`config.mk`:
```
export PLATFORM = asap7
export DESIGN_NAME = indicator_driver
export DESIGN_NICKNAME = d
export VERILOG_FILES = /design/src/rtl/indicator_pkg.sv /design/src/rtl/cycle_timer.sv /design/src/rtl/indicator_driver.sv
export SDC_FILE = /design/constraint.sdc
export NUM_CORES = 1
export LEC_CHECK = 0
export ABC_CLOCK_PERIOD_IN_PS = 655
export BUFFER_PORTS_ARGS = -buffer_cell BUFx2_ASAP7_75t_R
export CAP_MARGIN = 15
export CORE_MARGIN = 1.5
export CORE_UTILIZATION = 30
export CORNER = BC
export CTS_CLUSTER_DIAMETER = 15
export CTS_CLUSTER_SIZE = 14
export DETAILED_ROUTE_END_ITERATION = 7
export PLACE_DENSITY_LB_ADDON = 0.1
export SLEW_MARGIN = 15
export SYNTH_ARGS = -nofsm -noshare
export SYNTH_HDL_FRONTEND = slang
export SYNTH_HIERARCHICAL = 1
export SYNTH_MINIMUM_KEEP_SIZE = 0
export SYNTH_SLANG_ARGS = --single-unit
```
`constraint.sdc`:
```
# times in ps, capacitances in fF
create_clock -name clock -period 655 [get_ports clock]
set_input_delay 32.75 -clock clock [delete_from_list [all_inputs] [get_ports clock]]
set_output_delay 32.75 -clock clock [all_outputs]
set_load 5 [all_outputs]
```
`src/rtl/indicator_pkg.sv`:
```
// Shared definitions for the indicator LED driver: FSM state encoding,
// pending-counter width and constant helpers used to size the datapath.
package indicator_pkg;

  // Blink FSM states; only ON drives the LED.
  typedef enum logic [1:0] {
    IDLE = 2'd0,
    ON   = 2'd1,
    OFF  = 2'd2
  } state_e;

  // Width of the queued-request counter (holds up to 7).
  localparam int PENDING_W = 3;

  typedef logic [PENDING_W-1:0] pend_t;

  // Phase timer width: enough for the longer phase plus one spare bit.
  function automatic int timer_width(input int on_cycles, input int off_cycles);
    int longest;
    longest = (on_cycles > off_cycles) ? on_cycles : off_cycles;
    return $clog2(longest) + 1;
  endfunction

  // Saturation limit of the request queue; a disabled queue has depth zero,
  // so every trigger arriving during a blink is dropped.
  function automatic int sat_limit(input int max_pending, input bit queue_en);
    return queue_en ? max_pending : 0;
  endfunction

endpackage

```
`src/rtl/cycle_timer.sv`:
```
// Phase timer for the indicator driver: a down-counter that is reloaded on
// every phase entry and raises tc while it sits at zero. It holds at zero
// rather than wrapping, so an idle FSM sees a stable terminal count.
module cycle_timer #(
  parameter int WIDTH = 8
) (
  input  logic             clock,
  input  logic             reset_n,
  input  logic             load,
  input  logic [WIDTH-1:0] load_value,
  output logic             tc
);

  logic [WIDTH-1:0] count_r;

  // Reload on request, otherwise count down and stop at zero.
  always_ff @(posedge clock or negedge reset_n) begin
    if (!reset_n) begin
      count_r <= {WIDTH{1'b0}};
    end else if (load) begin
      count_r <= load_value;
    end else if (count_r != {WIDTH{1'b0}}) begin
      count_r <= count_r - {{(WIDTH-1){1'b0}}, 1'b1};
    end else begin
      count_r <= count_r;
    end
  end

  assign tc = (count_r == {WIDTH{1'b0}});

endmodule

```
`src/rtl/indicator_driver.sv`:
```
// Indicator LED driver: turns single-cycle trigger pulses into fixed-length
// LED blinks separated by a forced off gap. Triggers arriving during a blink
// are queued (saturating, with an overflow pulse on drops) when the macro
// INDICATOR_QUEUE_EN is defined; otherwise they are dropped and flagged.
// clear aborts everything synchronously; reset_n does so asynchronously.
module indicator_driver
  import indicator_pkg::*;
#(
  parameter int ON_CYCLES   = 10_000_000,
  parameter int OFF_CYCLES  = 10_000_000,
  parameter int MAX_PENDING = 7
) (
  input  logic                 clock,
  input  logic                 reset_n,
  input  logic                 trigger,
  input  logic                 clear,
  output logic                 led_out,
  output logic                 busy,
  output logic [PENDING_W-1:0] pending,
  output logic                 overflow
);

`ifdef INDICATOR_QUEUE_EN
  localparam bit QUEUE_EN = 1'b1;
`else
  localparam bit QUEUE_EN = 1'b0;
`endif

  localparam int                 TIMER_W    = timer_width(ON_CYCLES, OFF_CYCLES);
  localparam logic [TIMER_W-1:0] ON_LOAD    = TIMER_W'(ON_CYCLES - 1);
  localparam logic [TIMER_W-1:0] OFF_LOAD   = TIMER_W'(OFF_CYCLES - 1);
  localparam pend_t              PEND_LIMIT = pend_t'(sat_limit(MAX_PENDING, QUEUE_EN));

  state_e             state_r;
  state_e             state_next_s;
  pend_t              pending_r;
  pend_t              pending_next_s;
  logic               overflow_r;
  logic               overflow_next_s;
  logic               led_r;
  logic               led_next_s;
  logic               busy_r;
  logic               busy_next_s;
  logic               timer_load_s;
  logic [TIMER_W-1:0] timer_value_s;
  logic               timer_tc_s;
  logic               at_limit_s;

  // The timer's terminal count marks the last cycle of the current phase.
  cycle_timer #(
    .WIDTH (TIMER_W)
  ) u_timer (
    .clock      (clock),
    .reset_n    (reset_n),
    .load       (timer_load_s),
    .load_value (timer_value_s),
    .tc         (timer_tc_s)
  );

  assign at_limit_s = (pending_r == PEND_LIMIT);

  // FSM state register.
  always_ff @(posedge clock or negedge reset_n) begin
    if (!reset_n) begin
      state_r <= IDLE;
    end else begin
      state_r <= state_next_s;
    end
  end

  // Next state, timer reload and pending/overflow bookkeeping.
  always_comb begin
    state_next_s    = state_r;
    pending_next_s  = pending_r;
    overflow_next_s = 1'b0;
    timer_load_s    = 1'b0;
    timer_value_s   = {TIMER_W{1'b0}};
    if (clear) begin
      state_next_s   = IDLE;
      pending_next_s = 3'd0;
      timer_load_s   = 1'b1;
    end else begin
      case (state_r)
        IDLE: begin
          if (trigger) begin
            state_next_s  = ON;
            timer_load_s  = 1'b1;
            timer_value_s = ON_LOAD;
          end else begin
            state_next_s = IDLE;
          end
        end
        ON: begin
          if (timer_tc_s) begin
            state_next_s  = OFF;
            timer_load_s  = 1'b1;
            timer_value_s = OFF_LOAD;
          end else begin
            state_next_s = ON;
          end
          if (trigger) begin
            if (at_limit_s) begin
              overflow_next_s = 1'b1;
            end else begin
              pending_next_s = pending_r + 3'd1;
            end
          end else begin
            pending_next_s = pending_r;
          end
        end
        OFF: begin
          if (!timer_tc_s) begin
            state_next_s = OFF;
            if (trigger) begin
              if (at_limit_s) begin
                overflow_next_s = 1'b1;
              end else begin
                pending_next_s = pending_r + 3'd1;
              end
            end else begin
              pending_next_s = pending_r;
            end
          end else if (pending_r != 3'd0) begin
            // Dequeue into the next blink; a trigger in this same cycle
            // refills the slot it frees, so the count stays put.
            state_next_s  = ON;
            timer_load_s  = 1'b1;
            timer_value_s = ON_LOAD;
            if (trigger) begin
              pending_next_s = pending_r;
            end else begin
              pending_next_s = pending_r - 3'd1;
            end
          end else if (trigger && QUEUE_EN) begin
            // Empty queue: a trigger on the last gap cycle starts the next
            // blink directly instead of being counted.
            state_next_s  = ON;
            timer_load_s  = 1'b1;
            timer_value_s = ON_LOAD;
          end else begin
            state_next_s    = IDLE;
            overflow_next_s = trigger;
          end
        end
        default: begin
          state_next_s   = IDLE;
          pending_next_s = 3'd0;
          timer_load_s   = 1'b1;
        end
      endcase
    end
  end

  // Output decode from the upcoming state so the registered outputs line up
  // with the state register.
  always_comb begin
    led_next_s  = (state_next_s == ON);
    busy_next_s = (state_next_s != IDLE);
  end

  // Output and pending-counter registers.
  always_ff @(posedge clock or negedge reset_n) begin
    if (!reset_n) begin
      pending_r  <= 3'd0;
      overflow_r <= 1'b0;
      led_r      <= 1'b0;
      busy_r     <= 1'b0;
    end else begin
      pending_r  <= pending_next_s;
      overflow_r <= overflow_next_s;
      led_r      <= led_next_s;
      busy_r     <= busy_next_s;
    end
  end

  assign led_out  = led_r;
  assign busy     = busy_r;
  assign pending  = pending_r;
  assign overflow = overflow_r;

endmodule

```
## Yosys cells after proc, flatten, opt, wreduce, memory -nomap -nowiden

Index checks and enable logic that the tools add are counted.

- RAM bits: 0
- Bits of input ports: 4
- Latch bits: 0
- Memories: 0
- Bits in read-only memories: 0
- Output and inout bits: 6
- Register bits: 33

- Magnitude comparators: 0
- Bitwise operators: 0
- Add/subtract/negate cells: 3
- Divide/modulo/power cells: 0
- Equality and inequality tests: 6
- Shifts and indexed selects: 0
- Muxes and demuxes: 33
- Reductions and logical operators: 8
- Multiply operators: 0

Operators with widths:

| cell | number |
|---|---|
| 2-to-1 mux 24 bit | 4 |
| 2-to-1 mux 25 bit | 3 |
| one-hot mux 24 bit (3 select lines) | 1 |
| zero test 25 bit | 1 |
| nonzero test 25 bit | 1 |
| subtractor 25 x 1 -> 25 bit (second input constant) | 1 |
| 2-to-1 mux 3 bit | 6 |
| 2-to-1 mux 1 bit | 12 |
| one-hot mux 3 bit (3 select lines) | 1 |
| inequality test 4 bit (second input constant) | 2 |
| 2-to-1 mux 2 bit | 3 |
| one-hot mux 2 bit (3 select lines) | 1 |
| == test 2 x 1 -> 1 bit (second input constant) | 2 |
| nonzero test 2 bit | 2 |
| adder 3 x 1 -> 3 bit (second input constant) | 1 |
| zero test 3 bit | 1 |
| one-hot mux 1 bit (3 select lines) | 1 |
| AND reduction 3 bit | 1 |
| nonzero test 3 bit | 1 |
| subtractor 3 x 1 -> 3 bit (second input constant) | 1 |
| == test 2 bit (second input constant) | 1 |
| zero test 2 bit | 1 |
| inequality test 2 bit (second input constant) | 1 |
| one-hot mux 1 bit (2 select lines) | 1 |

## Depth between registers and ports, before layout

Gate-level depths: netlist of the first run.

- Depth in word-level cells: 6
- Depth in mapped cells: 10
- Gate-level depth less buffers: 9

## Cells and area by module

Netlist of the first run, hierarchy kept.

By module, submodules not included:

| module | cells each | seq. area each (µm²) | times used | area an instance (µm²) |
|---|---|---|---|---|
| cycle_timer | 137 | 9.477 | 1 | 22.686 |
| indicator_driver | 70 | 2.654 | 1 | 8.748 |

## Least setup slack after synthesis of the first run

Ideal clock, no wire load.

- Path type: register to register
- From: reg u_timer.count_r[0]
- To: reg u_timer.count_r[23]
- Arrival time: 319.9 ps
- Slack: 320.3 ps
- Library setup time: 14.8 ps
- Stages on the path, launching flop included: 11
- Path buffers: 1
- Cells stage by stage: DFFASRHQNx1 -> AND5x2 -> AND5x2 -> AND4x2 -> AND3x1 -> AO22x1 -> OR2x2 -> INVx1 -> BUFx2 -> NAND2x1 -> OA211x2

- Cells in the longest elaborated chain, start to end: 5

Ends and longest elaborated chain:

| item | line | RTL |
|---|---|---|
| start: declaration | cycle_timer.sv:14 | `logic [WIDTH-1:0] count_r;` |
| start signal: assignment | cycle_timer.sv:19 | `count_r <= {WIDTH{1'b0}};` |
| start signal: assignment | cycle_timer.sv:21 | `count_r <= load_value;` |
| start signal: assignment | cycle_timer.sv:23 | `count_r <= count_r - {{(WIDTH-1){1'b0}}, 1'b1};` |
| zero test 25 bit * | cycle_timer.sv:29 | `assign tc = (count_r == {WIDTH{1'b0}});` |
| named net timer_tc_s | indicator_driver.sv:46 | `logic timer_tc_s;` |
| 2-to-1 mux 1 bit, on equally long branches | indicator_driver.sv:112, indicator_driver.sv:94 |  |
| one-hot mux 1 bit (3 select lines) * | indicator_driver.sv:83 | `case (state_r)` |
| 2-to-1 mux 1 bit * | indicator_driver.sv:78 | `if (clear) begin` |
| named net timer_load_s | indicator_driver.sv:44 | `logic timer_load_s;` |
| 2-to-1 mux 25 bit or nonzero test 2 bit (tied branches) | - |  |

The timed path passes the listed nets; every way through them passes the cells marked *. The select of a mux whose other input is x is not followed.
A chain may end at the register's enable or synchronous reset.

## Final worst setup path of the first run

Same ends and word-level chain as after synthesis.

==> results of run 1 <==
## power by group through the flow
stage                     sequential (W)  combinational [W]   clock, W
after floorplan                0.0000724          0.0000494          0
after global placement         0.0000746          0.0000536          0
after global routing           0.0000734          0.0000560  0.0000544
after CTS                      0.0000727          0.0000535  0.0000521
final                          0.0000726          0.0000533  0.0000509
after detailed placement       0.0000743          0.0000534          0
## how the worst max path moves through the flow
stage	slack, ps	cells past startpoint	startpoint	endpoint
global placement	259	9	u_timer/count_r[0]	u_timer/count_r[23]
CTS	248	9	u_timer/count_r[0]	u_timer/count_r[23]
global route	233	9	u_timer/count_r[0]	u_timer/count_r[23]
finish	251	9	u_timer/count_r[0]	u_timer/count_r[23]
floorplan	320	10	u_timer/count_r[0]	u_timer/count_r[23]
detailed placement	254	9	u_timer/count_r[0]	u_timer/count_r[23]
## through the flow
stage / area, sq um / power, W / setup slack, ps
floorplan: 33.4 / 0.000122 / 320
global placement: 35.2 / 0.000128 / 259
detailed placement: 35.2 / 0.000128 / 254
CTS: 36.0 / 0.000178 / 248
global route: 36.0 / 0.000184 / 233
finish: 36.0 / 0.000177 / 251
## critical path, cell delays in order (launching register included)
cell,delay [ps]
DFFASRHQNx1,59
AND5x2,36
AND5x2,40
AND4x2,38
AND3x1,27
AO22x1,22
OR2x2,40
INVx1,55
NAND2x1,41
OA211x2,26
## metal layers
metal	routed length, um	global-route usage (%)
M7	0	0
M6	0	0
M2	262	9.91
M5	7	1.03
M3	254	7.17
M4	25	1.11
## area by class of cell
| class | instances | area [sq um] |
|---|---|---|
| clock inverter | 2 | 0.160 |
| sequential | 32 | 12.1 |
| tie | 47 | 2.06 |
| multi-input combinational | 152 | 17.6 |
| inverter | 11 | 0.583 |
| timing repair buffer | 9 | 0.656 |
| clock buffer | 6 | 0.598 |
| fill | 493 | 66.0 |
| tap | 74 | 2.16 |
## cells by family after synthesis
kind of cell | share of synthesized area, %
buffers and inverters | 4.92
AND/OR/NAND/NOR | 24.1
XOR/XNOR | 10.7
flip-flops | 38.6
AO/OA/AOI/OAI | 21.3
other | 0.417
## synthesized netlist by cell type (2+ instances only)
cell	count	area (sq um)
DFFASRHQNx1	32	12.1
AND2x2	18	1.57
XNOR2x2	16	2.57
AND3x1	13	1.14
AO21x1	11	0.962
OR2x2	11	0.962
AO22x2	10	1.46
INVx1	10	0.437
OA211x2	8	0.933
AND4x1	7	0.714
AOI21x1	7	0.816
NAND2x1	7	0.612
OA21x2	6	0.612
AO22x1	5	0.656
OAI21x1	5	0.583
XOR2x2	5	0.802
AND5x1	4	0.467
BUFx2	4	0.292
BUFx6f	3	0.437
NOR2x1	3	0.262
AND5x2	2	0.583
BUFx4f	2	0.233
NOR3x1	2	0.321
OR3x1	2	0.175
OR3x2	2	0.204
TIEHIx1	2	0.0875
## sequential cells by signal, indices dropped and copies added (netlist names)
name	cells
pending	3
overflow	1
u_timer/count_r	25
busy	1
state_r	2
==> qor.txt, run 1 <==
CTS Hold Bufs -> 0
Slew Viols, Final -> 0
Slew Limit Headroom -> 64.9%
Sink Count -> 32
Critical Path End Type -> register
Die Height -> 13.2 um
First-pass GRT wire length -> 903 um
CTS root buffer -> BUFx2
Port Buffers -> 9
TritonCTS Buffers -> 5
DRT iter0 DRCs -> 55
GPL Wtd Cong -> 0.509
Hold wc startpoint -> clear
R2r endpoint -> u_timer/count_r[23]
Tot GR Track Use -> 3.93%
WP data required -> 681 ps
N_diodes -> 0
Drt total wl -> 551 um
Cell Area, Synth -> 31.4 sq um
Pint -> 0.000115 W
Tmin final -> 404 ps
DP HPWL -> 392 um
WHS -> 6.25 ps
Period utilisation layout -> 61.7%
Clock Path Buffers -> 2
Post-route insts no fill -> 333
R2r setup slk -> 251 ps
R2R cell count -> 9
Yosys cell types -> 36
Unrepaired setup endpoints after global routing -> no
Slew @ Worst Pin -> 112 ps
WP data arrival -> 430 ps
Number of vias per cell -> 6.02
Hold Path End -> pending[0]
Layout Nets -> 262
Die X-Extent -> 13.2 um
Syn avg cell area -> 0.152 sq um
Overflow after GRT -> 0
Sw Ratio -> 35.0%
Initial core utilization -> 30.8%
Post-CTS setup buffers -> 0
Die Area -> 175 sq um
Clk pin slew, worst setup/hold paths -> 26 ps
YS warnings -> 33
Endpoints failing setup -> 0
Vias -> 2006
Net Switching -> 0.0000619 W
Placed cells -> 325
Cts repair resizes -> 0
Cells after synthesis -> 207
Final core occ -> 35.3%
Share of cells above drive strength 1 -> 38.2%
Antenna-violating nets left -> 0
Core Rows -> 37
Clk_skew -> 3.64 ps
Hold path depth -> 2
Synth Flop Type -> DFFASRHQNx1
Synth-to-layout area growth -> 14.4%
Critical path launch point type -> register
Leakage -> 17.9 nW
#FFs+latches synth -> 32
# IOs -> 10
Hold Crit Class -> in2reg
Commonest cells after routing, fill and taps aside -> DFFASRHQNx1 (32), TIEHIx1 (32), AND2x2 (18)
Fin. Hold Viols -> 0
VDD IR max -> 1680 uV
Worst-path fanout max -> 24
Crit Reg-Reg Startpoint -> u_timer/count_r[0]
Combinational power share -> 30.1%
Vias in the first global route -> 1802
Clock Latency Late Sink -> 39 ps
Max Freq -> 2.48 GHz
Kind of critical path -> reg2reg
CTS tree -> built
Status -> finished clean
Drt drc -> 0
Pwr/cell area -> 4910 mW/mm^2
Max cap viols -> 0
Total negative slack -> 0 ps
Initial DRT Pass Iterations -> 4
Largest net degree at the start of global routing -> 33
Reg power frac -> 41.1%
Clock Power Share -> 28.8%
Avg WL per Cell -> 1.65 um
Share of flip-flops with an asynchronous set or reset -> 100%
Register area share after synthesis -> 38.6%
H-tree Lvls -> 2
Core area -> 102 sq um
Power figures use the tool's default switching activity.
==> run 2, diff against run 1 <==
ABC_CLOCK_PERIOD_IN_PS = 380   (was 655)
clock period = 380 ps   (was 655 ps; I/O delays follow)
==> run 2 against run 1 <==
Flip-flop and latch count unchanged. Hold slack got worse by 0.13 ps. Die area unchanged. Cell count increased by 1.5%. Sequential power increased by 74%. Via count increased by 1.1%. Non-clock buffer count increased by 5. Maximum frequency increased by 19%. Critical path depth unchanged. Critical path type unchanged. Power increased by 74%. Highest routed layer unchanged. First-iteration DRC count increased by 38%. Sequential share of layout area decreased by 0.37 points.
==> qor.txt, run 2 (synthesis gave the netlist of run 1 again) <==
Status -> finished clean
Antenna-violating nets left -> 0 (unchanged)
Initial core utilization -> 30.8% (unchanged)
R2r endpoint -> u_timer/count_r[23]
Power, Total -> 0.000308 W (+74%)
WP data arrival -> 365 ps (-64 ps)
Placed cells -> 327 (+0.62%)
Clock Latency Late Sink -> 39 ps (about the same)
VDD IR max -> 1680 uV (about the same)
TritonCTS Buffers -> 5 (unchanged)
Port Buffers -> 9 (unchanged)
CTS root buffer -> BUFx2
R2R cell count -> 9 (unchanged)
Unrepaired setup endpoints after global routing -> no
Slew Viols, Final -> 0 (unchanged)
Most flops, register -> u_timer/count_r
GPL Wtd Cong -> 0.511 (+0.45%)
Die X-Extent -> 13.2 um (unchanged)
Post-route insts no fill -> 338 (+1.5%)
Max Freq -> 2.95 GHz (+19%)
Kind of critical path -> reg2reg
Largest net degree at the start of global routing -> 33 (unchanged)
Largest register FFs -> 25 (unchanged)
Endpoints failing setup -> 0 (unchanged)
Vias in the first global route -> 1870 (+3.8%)
Fin. Hold Viols -> 0 (unchanged)
CTS tree -> built
Core Rows -> 37 (unchanged)
Layout Nets -> 267 (+1.9%)
Share of cells above drive strength 1 -> 39.4% (+1.2 points)
Slew Limit Headroom -> 65.6% (+0.76 points)
Hold Crit Class -> in2async
Critical Path End Type -> register
Die Height -> 13.2 um (unchanged)
R2r setup slk -> 41 ps (-210 ps)
N_diodes -> 0 (unchanged)
Drt total wl -> 594 um (+7.8%)
Crit Reg-Reg Startpoint -> u_timer/count_r[0]
Clk_skew -> 3.78 ps (+0.141 ps)
Max cap viols -> 0 (unchanged)
Sink Count -> 32 (unchanged)
Commonest cells after routing, fill and taps aside -> DFFASRHQNx1 (32), TIEHIx1 (32), AND2x2 (18)
Slew @ Worst Pin -> 110 ps (-2.45 ps)
DP HPWL -> 415 um (+5.8%)
Tmin final -> 339 ps (-65.3 ps)
DRT iter0 DRCs -> 76 (+38%)
Synth-to-layout area growth -> 15.7%
Cts repair resizes -> 0 (unchanged)
Total negative slack -> 0 ps (unchanged)
Clk pin slew, worst setup/hold paths -> 27 ps (about the same)
Core area -> 102 sq um (unchanged)
Leakage -> 18.1 nW (+1.6%)
Critical path launch point type -> register
First-pass GRT wire length -> 947 um (+4.9%)
Number of vias per cell -> 6.00 (-0.40%)
Period utilisation layout -> 89.1% (+27 points)
Vias -> 2028 (+1.1%)
WP data required -> 407 ps (-274 ps)
Overflow after GRT -> 0 (unchanged)
Worst-path fanout max -> 11 (-54%)
Initial DRT Pass Iterations -> 2 (-2)
# IOs -> 10 (unchanged)
Drt drc -> 0 (unchanged)
Die Area -> 175 sq um (unchanged)
H-tree Lvls -> 2 (unchanged)
Tot GR Track Use -> 4.21% (+0.28 points)
Clock Path Buffers -> 2 (unchanged)
Avg WL per Cell -> 1.76 um (+6.2%)
Pwr/cell area -> 8480 mW/mm^2 (+73%)
==> run 2: cell count changes in the layout (fill, tap and decap cells not counted), sizes merged <==
cell,before,now
BUF,15,20
==> run 2: metal layers <==
layer / up-vias / track usage [%] / wire, um
M7: - / 0 / 0
M6: 0 / 0 / 0
M5: 0 / 1.35 / 11
M4: 8 / 1.23 / 36
M3: 62 / 7.66 / 273
M2: 1156 / 10.4 / 272
M1: 802 / - / -
==> run 2: through the flow <==
stage / area, sq um / hold WS (ps) / worst slack, ps / utilization, %
final: 36.4 / 6.12 / 41.3 / 35.7
after global routing: 36.4 / 5.37 / 28.8 / 35.7
after CTS: 36.3 / 0.331 / 41.4 / 35.6
after detailed placement: 35.4 / 35.9 / 46.8 / 34.7
after global placement: 35.4 / 36.3 / 50.0 / 34.7
after floorplan: 33.4 / 2.10 / 45.3 / -
==> run 2: critical path, stage by stage (launching register included) <==
cell and delay, ps:
DFFASRHQNx1 59, AND5x2 36, AND5x2 41, AND4x2 38, AND3x1 29, AO22x1 23, OR2x2 17, INVx1 24
NAND2x1 31, OA211x2 25
==> run 2: what timing repair did <==
action / CTS / global route
hold buffers: 2 / 1
setup buffers: 0 / 0
endpoints found under the hold margin: 34 / 1
==> run 2: layout make-up <==
| type | instances | area, sq um |
|---|---|---|
| flip-flops and latches | 32 | 12.1 |
| clock inverters | 2 | 0.160 |
| multi-input cells | 152 | 17.6 |
| tie cells | 47 | 2.06 |
| clock buffers | 6 | 0.598 |
| well taps | 74 | 2.16 |
| fillers | 508 | 65.6 |
| repair buffers | 14 | 1.05 |
| inverters | 11 | 0.583 |
==> run 2: worst max-delay path by stage <==
stage | from | end | slack, ps
2_1_floorplan | u_timer/count_r[0] | u_timer/count_r[23] | 45
3_3_place_gp | u_timer/count_r[0] | u_timer/count_r[1] | 50
3_5_place_dp | u_timer/count_r[0] | u_timer/count_r[23] | 47
4_1_cts | u_timer/count_r[0] | u_timer/count_r[23] | 41
5_1_grt | u_timer/count_r[0] | u_timer/count_r[23] | 29
6_report | u_timer/count_r[0] | u_timer/count_r[23] | 41
==> run 2: report_power, final <==
part / total, W / switching (W) / internal [W]
Clock: 0.0000896 / 0.0000508 / 0.0000387
Sequential: 0.000126 / 0.0000178 / 0.000108
Combinational: 0.0000931 / 0.0000408 / 0.0000522
Total: 0.000308 / 0.000109 / 0.000199
==> run 3, diff against run 2 <==
ABC_CLOCK_PERIOD_IN_PS = 390   (was 380)
CTS_CLUSTER_DIAMETER = 40   (was 15)
clock period = 390 ps   (was 380 ps; I/O delays follow)
==> run 3 against run 2 <==
Via count rose by 2.4%. Cell area fell by 0.36%. Utilization fell by 0.13 points. Register-to-register slack improved by 13 ps. Clock skew fell by 0.29 ps. Clock-buffer cell count rose by 1. First-iteration DRC count rose by 2.6%. Global-route usage fell by 0.063 points. Setup slack improved by 13 ps. Non-clock buffer count fell by 1.
==> qor.txt, run 3 (synthesis gave the netlist of run 1 again) <==
M4 track demand over resource -> 1.27% (+0.045 points)
Most flops, register -> u_timer/count_r
Final worst setup slack -> 54.0 ps (+12.7 ps)
Initial core utilization -> 30.8% (unchanged)
Clock Path Buffers -> 2 (unchanged)
M3 Track Usage GR -> 8.07% (+0.41 points)
Die X-Extent -> 13.2 um (unchanged)
Pre-CTS setup slack -> 57.7 ps (+10.9 ps)
CTS tree -> built
First-pass GRT wire length -> 947 um (unchanged)
Total negative slack -> 0 ps (unchanged)
CTS root buffer -> BUFx2
Drt drc -> 0 (unchanged)
Layout Nets -> 266 (-0.37%)
WL M2 -> 257 um (-5.5%)
Cts repair resizes -> 0 (unchanged)
Synth-to-layout area growth -> 15.3%
Pwr/cell area -> 8080 mW/mm^2 (-4.7%)
H-tree Lvls -> 2 (unchanged)
Clk pin slew, worst setup/hold paths -> 24 ps (-3 ps)
Leakage -> 18.0 nW (-0.69%)
DRT iter0 DRCs -> 78 (+2.6%)
Antenna-violating nets left -> 0 (unchanged)
Unrepaired setup endpoints after global routing -> no
Tot GR Track Use -> 4.15% (-0.063 points)
Slew @ Worst Pin -> 111 ps (+1.43 ps)
Share of cells above drive strength 1 -> 39.2% (-0.23 points)
Busiest grt layer -> M2
# IOs -> 10 (unchanged)
Worst-path fanout max -> 11 (unchanged)
Die Area -> 175 sq um (unchanged)
Critical Path End Type -> register
Number of vias per cell -> 6.16 (+2.7%)
Largest register FFs -> 25 (unchanged)
Hold Crit Class -> in2reg
Vias -> 2076 (+2.4%)
Critical path launch point type -> register
GPL Wtd Cong -> 0.512 (about the same)
Avg WL per Cell -> 1.73 um (-1.6%)
Power, Total -> 0.000293 W (-5.0%)
Endpoints failing setup -> 0 (unchanged)
Reg power frac -> 41.8% (+1.0 points)
Net Switching -> 0.000103 W (-5.7%)
Max cap viols -> 0 (unchanged)
Clock Latency Late Sink -> 38 ps (about the same)
Slew Viols, Final -> 0 (unchanged)
Clock Power Share -> 27.3% (-1.8 points)
Tmin final -> 336 ps (-2.69 ps)
Clk_skew -> 3.49 ps (-0.294 ps)
Cell area after layout -> 36.2 sq um (-0.36%)
Combinational power share -> 31.0% (+0.8 points)
Post-CTS setup buffers -> 0 (unchanged)
Fin. Hold Viols -> 0 (unchanged)
Fillers -> 515 (+1.4%)
M2 GRT Util -> 9.76% (-0.63 points)
Initial DRT Pass Iterations -> 4 (+2)
Sw Ratio -> 35.3% (-0.24 points)
TritonCTS Buffers -> 5 (unchanged)
Core area -> 102 sq um (unchanged)
WP data arrival -> 361 ps (-4 ps)
N_diodes -> 0 (unchanged)
Max Freq -> 2.98 GHz (+0.80%)
Largest net degree at the start of global routing -> 33 (unchanged)
Die Height -> 13.2 um (unchanged)
Overflow after GRT -> 0 (unchanged)
VDD IR max -> 1820 uV (+7.8%)
Status -> finished clean
Commonest cells after routing, fill and taps aside -> DFFASRHQNx1 (32), TIEHIx1 (32), AND2x2 (18)
Port Buffers -> 9 (unchanged)
Placed cell areas -> 35.4 sq um (unchanged)
Drt total wl -> 583 um (-1.9%)
Slew Limit Headroom -> 65.2% (-0.45 points)
Kind of critical path -> reg2reg
Final core occ -> 35.5% (-0.13 points)
M3 wire length -> 287 um (+5.1%)
Period utilisation layout -> 86.2% (-3.0 points)
Sink Count -> 32 (unchanged)
DP HPWL -> 407 um (-1.9%)
Core Rows -> 37 (unchanged)
Pint -> 0.000189 W (-4.7%)
WP data required -> 415 ps (+9 ps)
M4 wire len -> 30 um (-17%)
Vias in the first global route -> 1893 (+1.2%)
-- run 3: cell types whose count changed in the layout (fill, tap and decap cells not counted) --
cell,delta
BUFx12,-1
BUFx8,+1
INVx3,-1
-- run 3: critical path, cell delays in order, from the launching register on --
cell         delay, ps
DFFASRHQNx1         58
AND5x2              36
AND5x2              41
AND4x2              38
AND3x1              27
AO22x1              23
OR2x2               17
INVx1               24
NAND2x1             31
OA211x2             25
-- run 3: what timing repair did --
item,4_1_cts,5_1_grt
endpoints found under the setup margin,0,0
hold endpoints to repair,12,0
hold buffers,2,0
-- run 3: layout make-up --
type                            instances  area, sq um  share of cell area, %
Tap cell                               74         2.16                   5.96
Multi-Input combinational cell        152         17.6                   48.7
Tie cell                               47         2.06                   5.67
Clock inverter                          1       0.0875                  0.241
Clock buffer                            7        0.612                   1.69
Sequential cell                        32         12.1                   33.5
Timing Repair Buffer                   13        0.977                   2.70
Inverter                               11        0.583                   1.61
-- run 3: path summary, 6_finish.rpt --
kind / start / endpoint / depth (start not counted) / slack (ps)
max: u_timer/count_r[0] / u_timer/count_r[23] / 9 / 54
min: clear / pending[0] / 3 / 4
max reg2reg: u_timer/count_r[0] / u_timer/count_r[23] / 9 / 54
min reg2reg: u_timer/count_r[24] / u_timer/count_r[24] / 2 / 54
max in group asynchronous: reset_n / pending[0] / 2 / 358
min in group asynchronous: reset_n / u_timer/count_r[7] / 2 / 7
-- run 3: power groups by stage --
stage	sequential (W)	combinational, W	clock, W
after floorplan	0.000122	0.0000830	0
after global placement	0.000125	0.0000910	0
after detailed placement	0.000125	0.0000903	0
after CTS	0.000122	0.0000909	0.0000822
after global routing	0.000124	0.0000948	0.0000856
final	0.000122	0.0000906	0.0000799
-- run 3: per-stage QoR --
stage,cells,hold slack (ps)
detailed placement,327,36.1
floorplan,251,2.60
global placement,327,36.7
global route,337,2.86
finish,337,4.34
CTS,337,2.67
-- run 3: routing by layer --
layer	part of all wire (%)	vias to the layer above
M2	44	1210
M1	-	800
M5	1.2	0
M3	49	60
M7	0	-
M4	5.1	6
M6	0	0
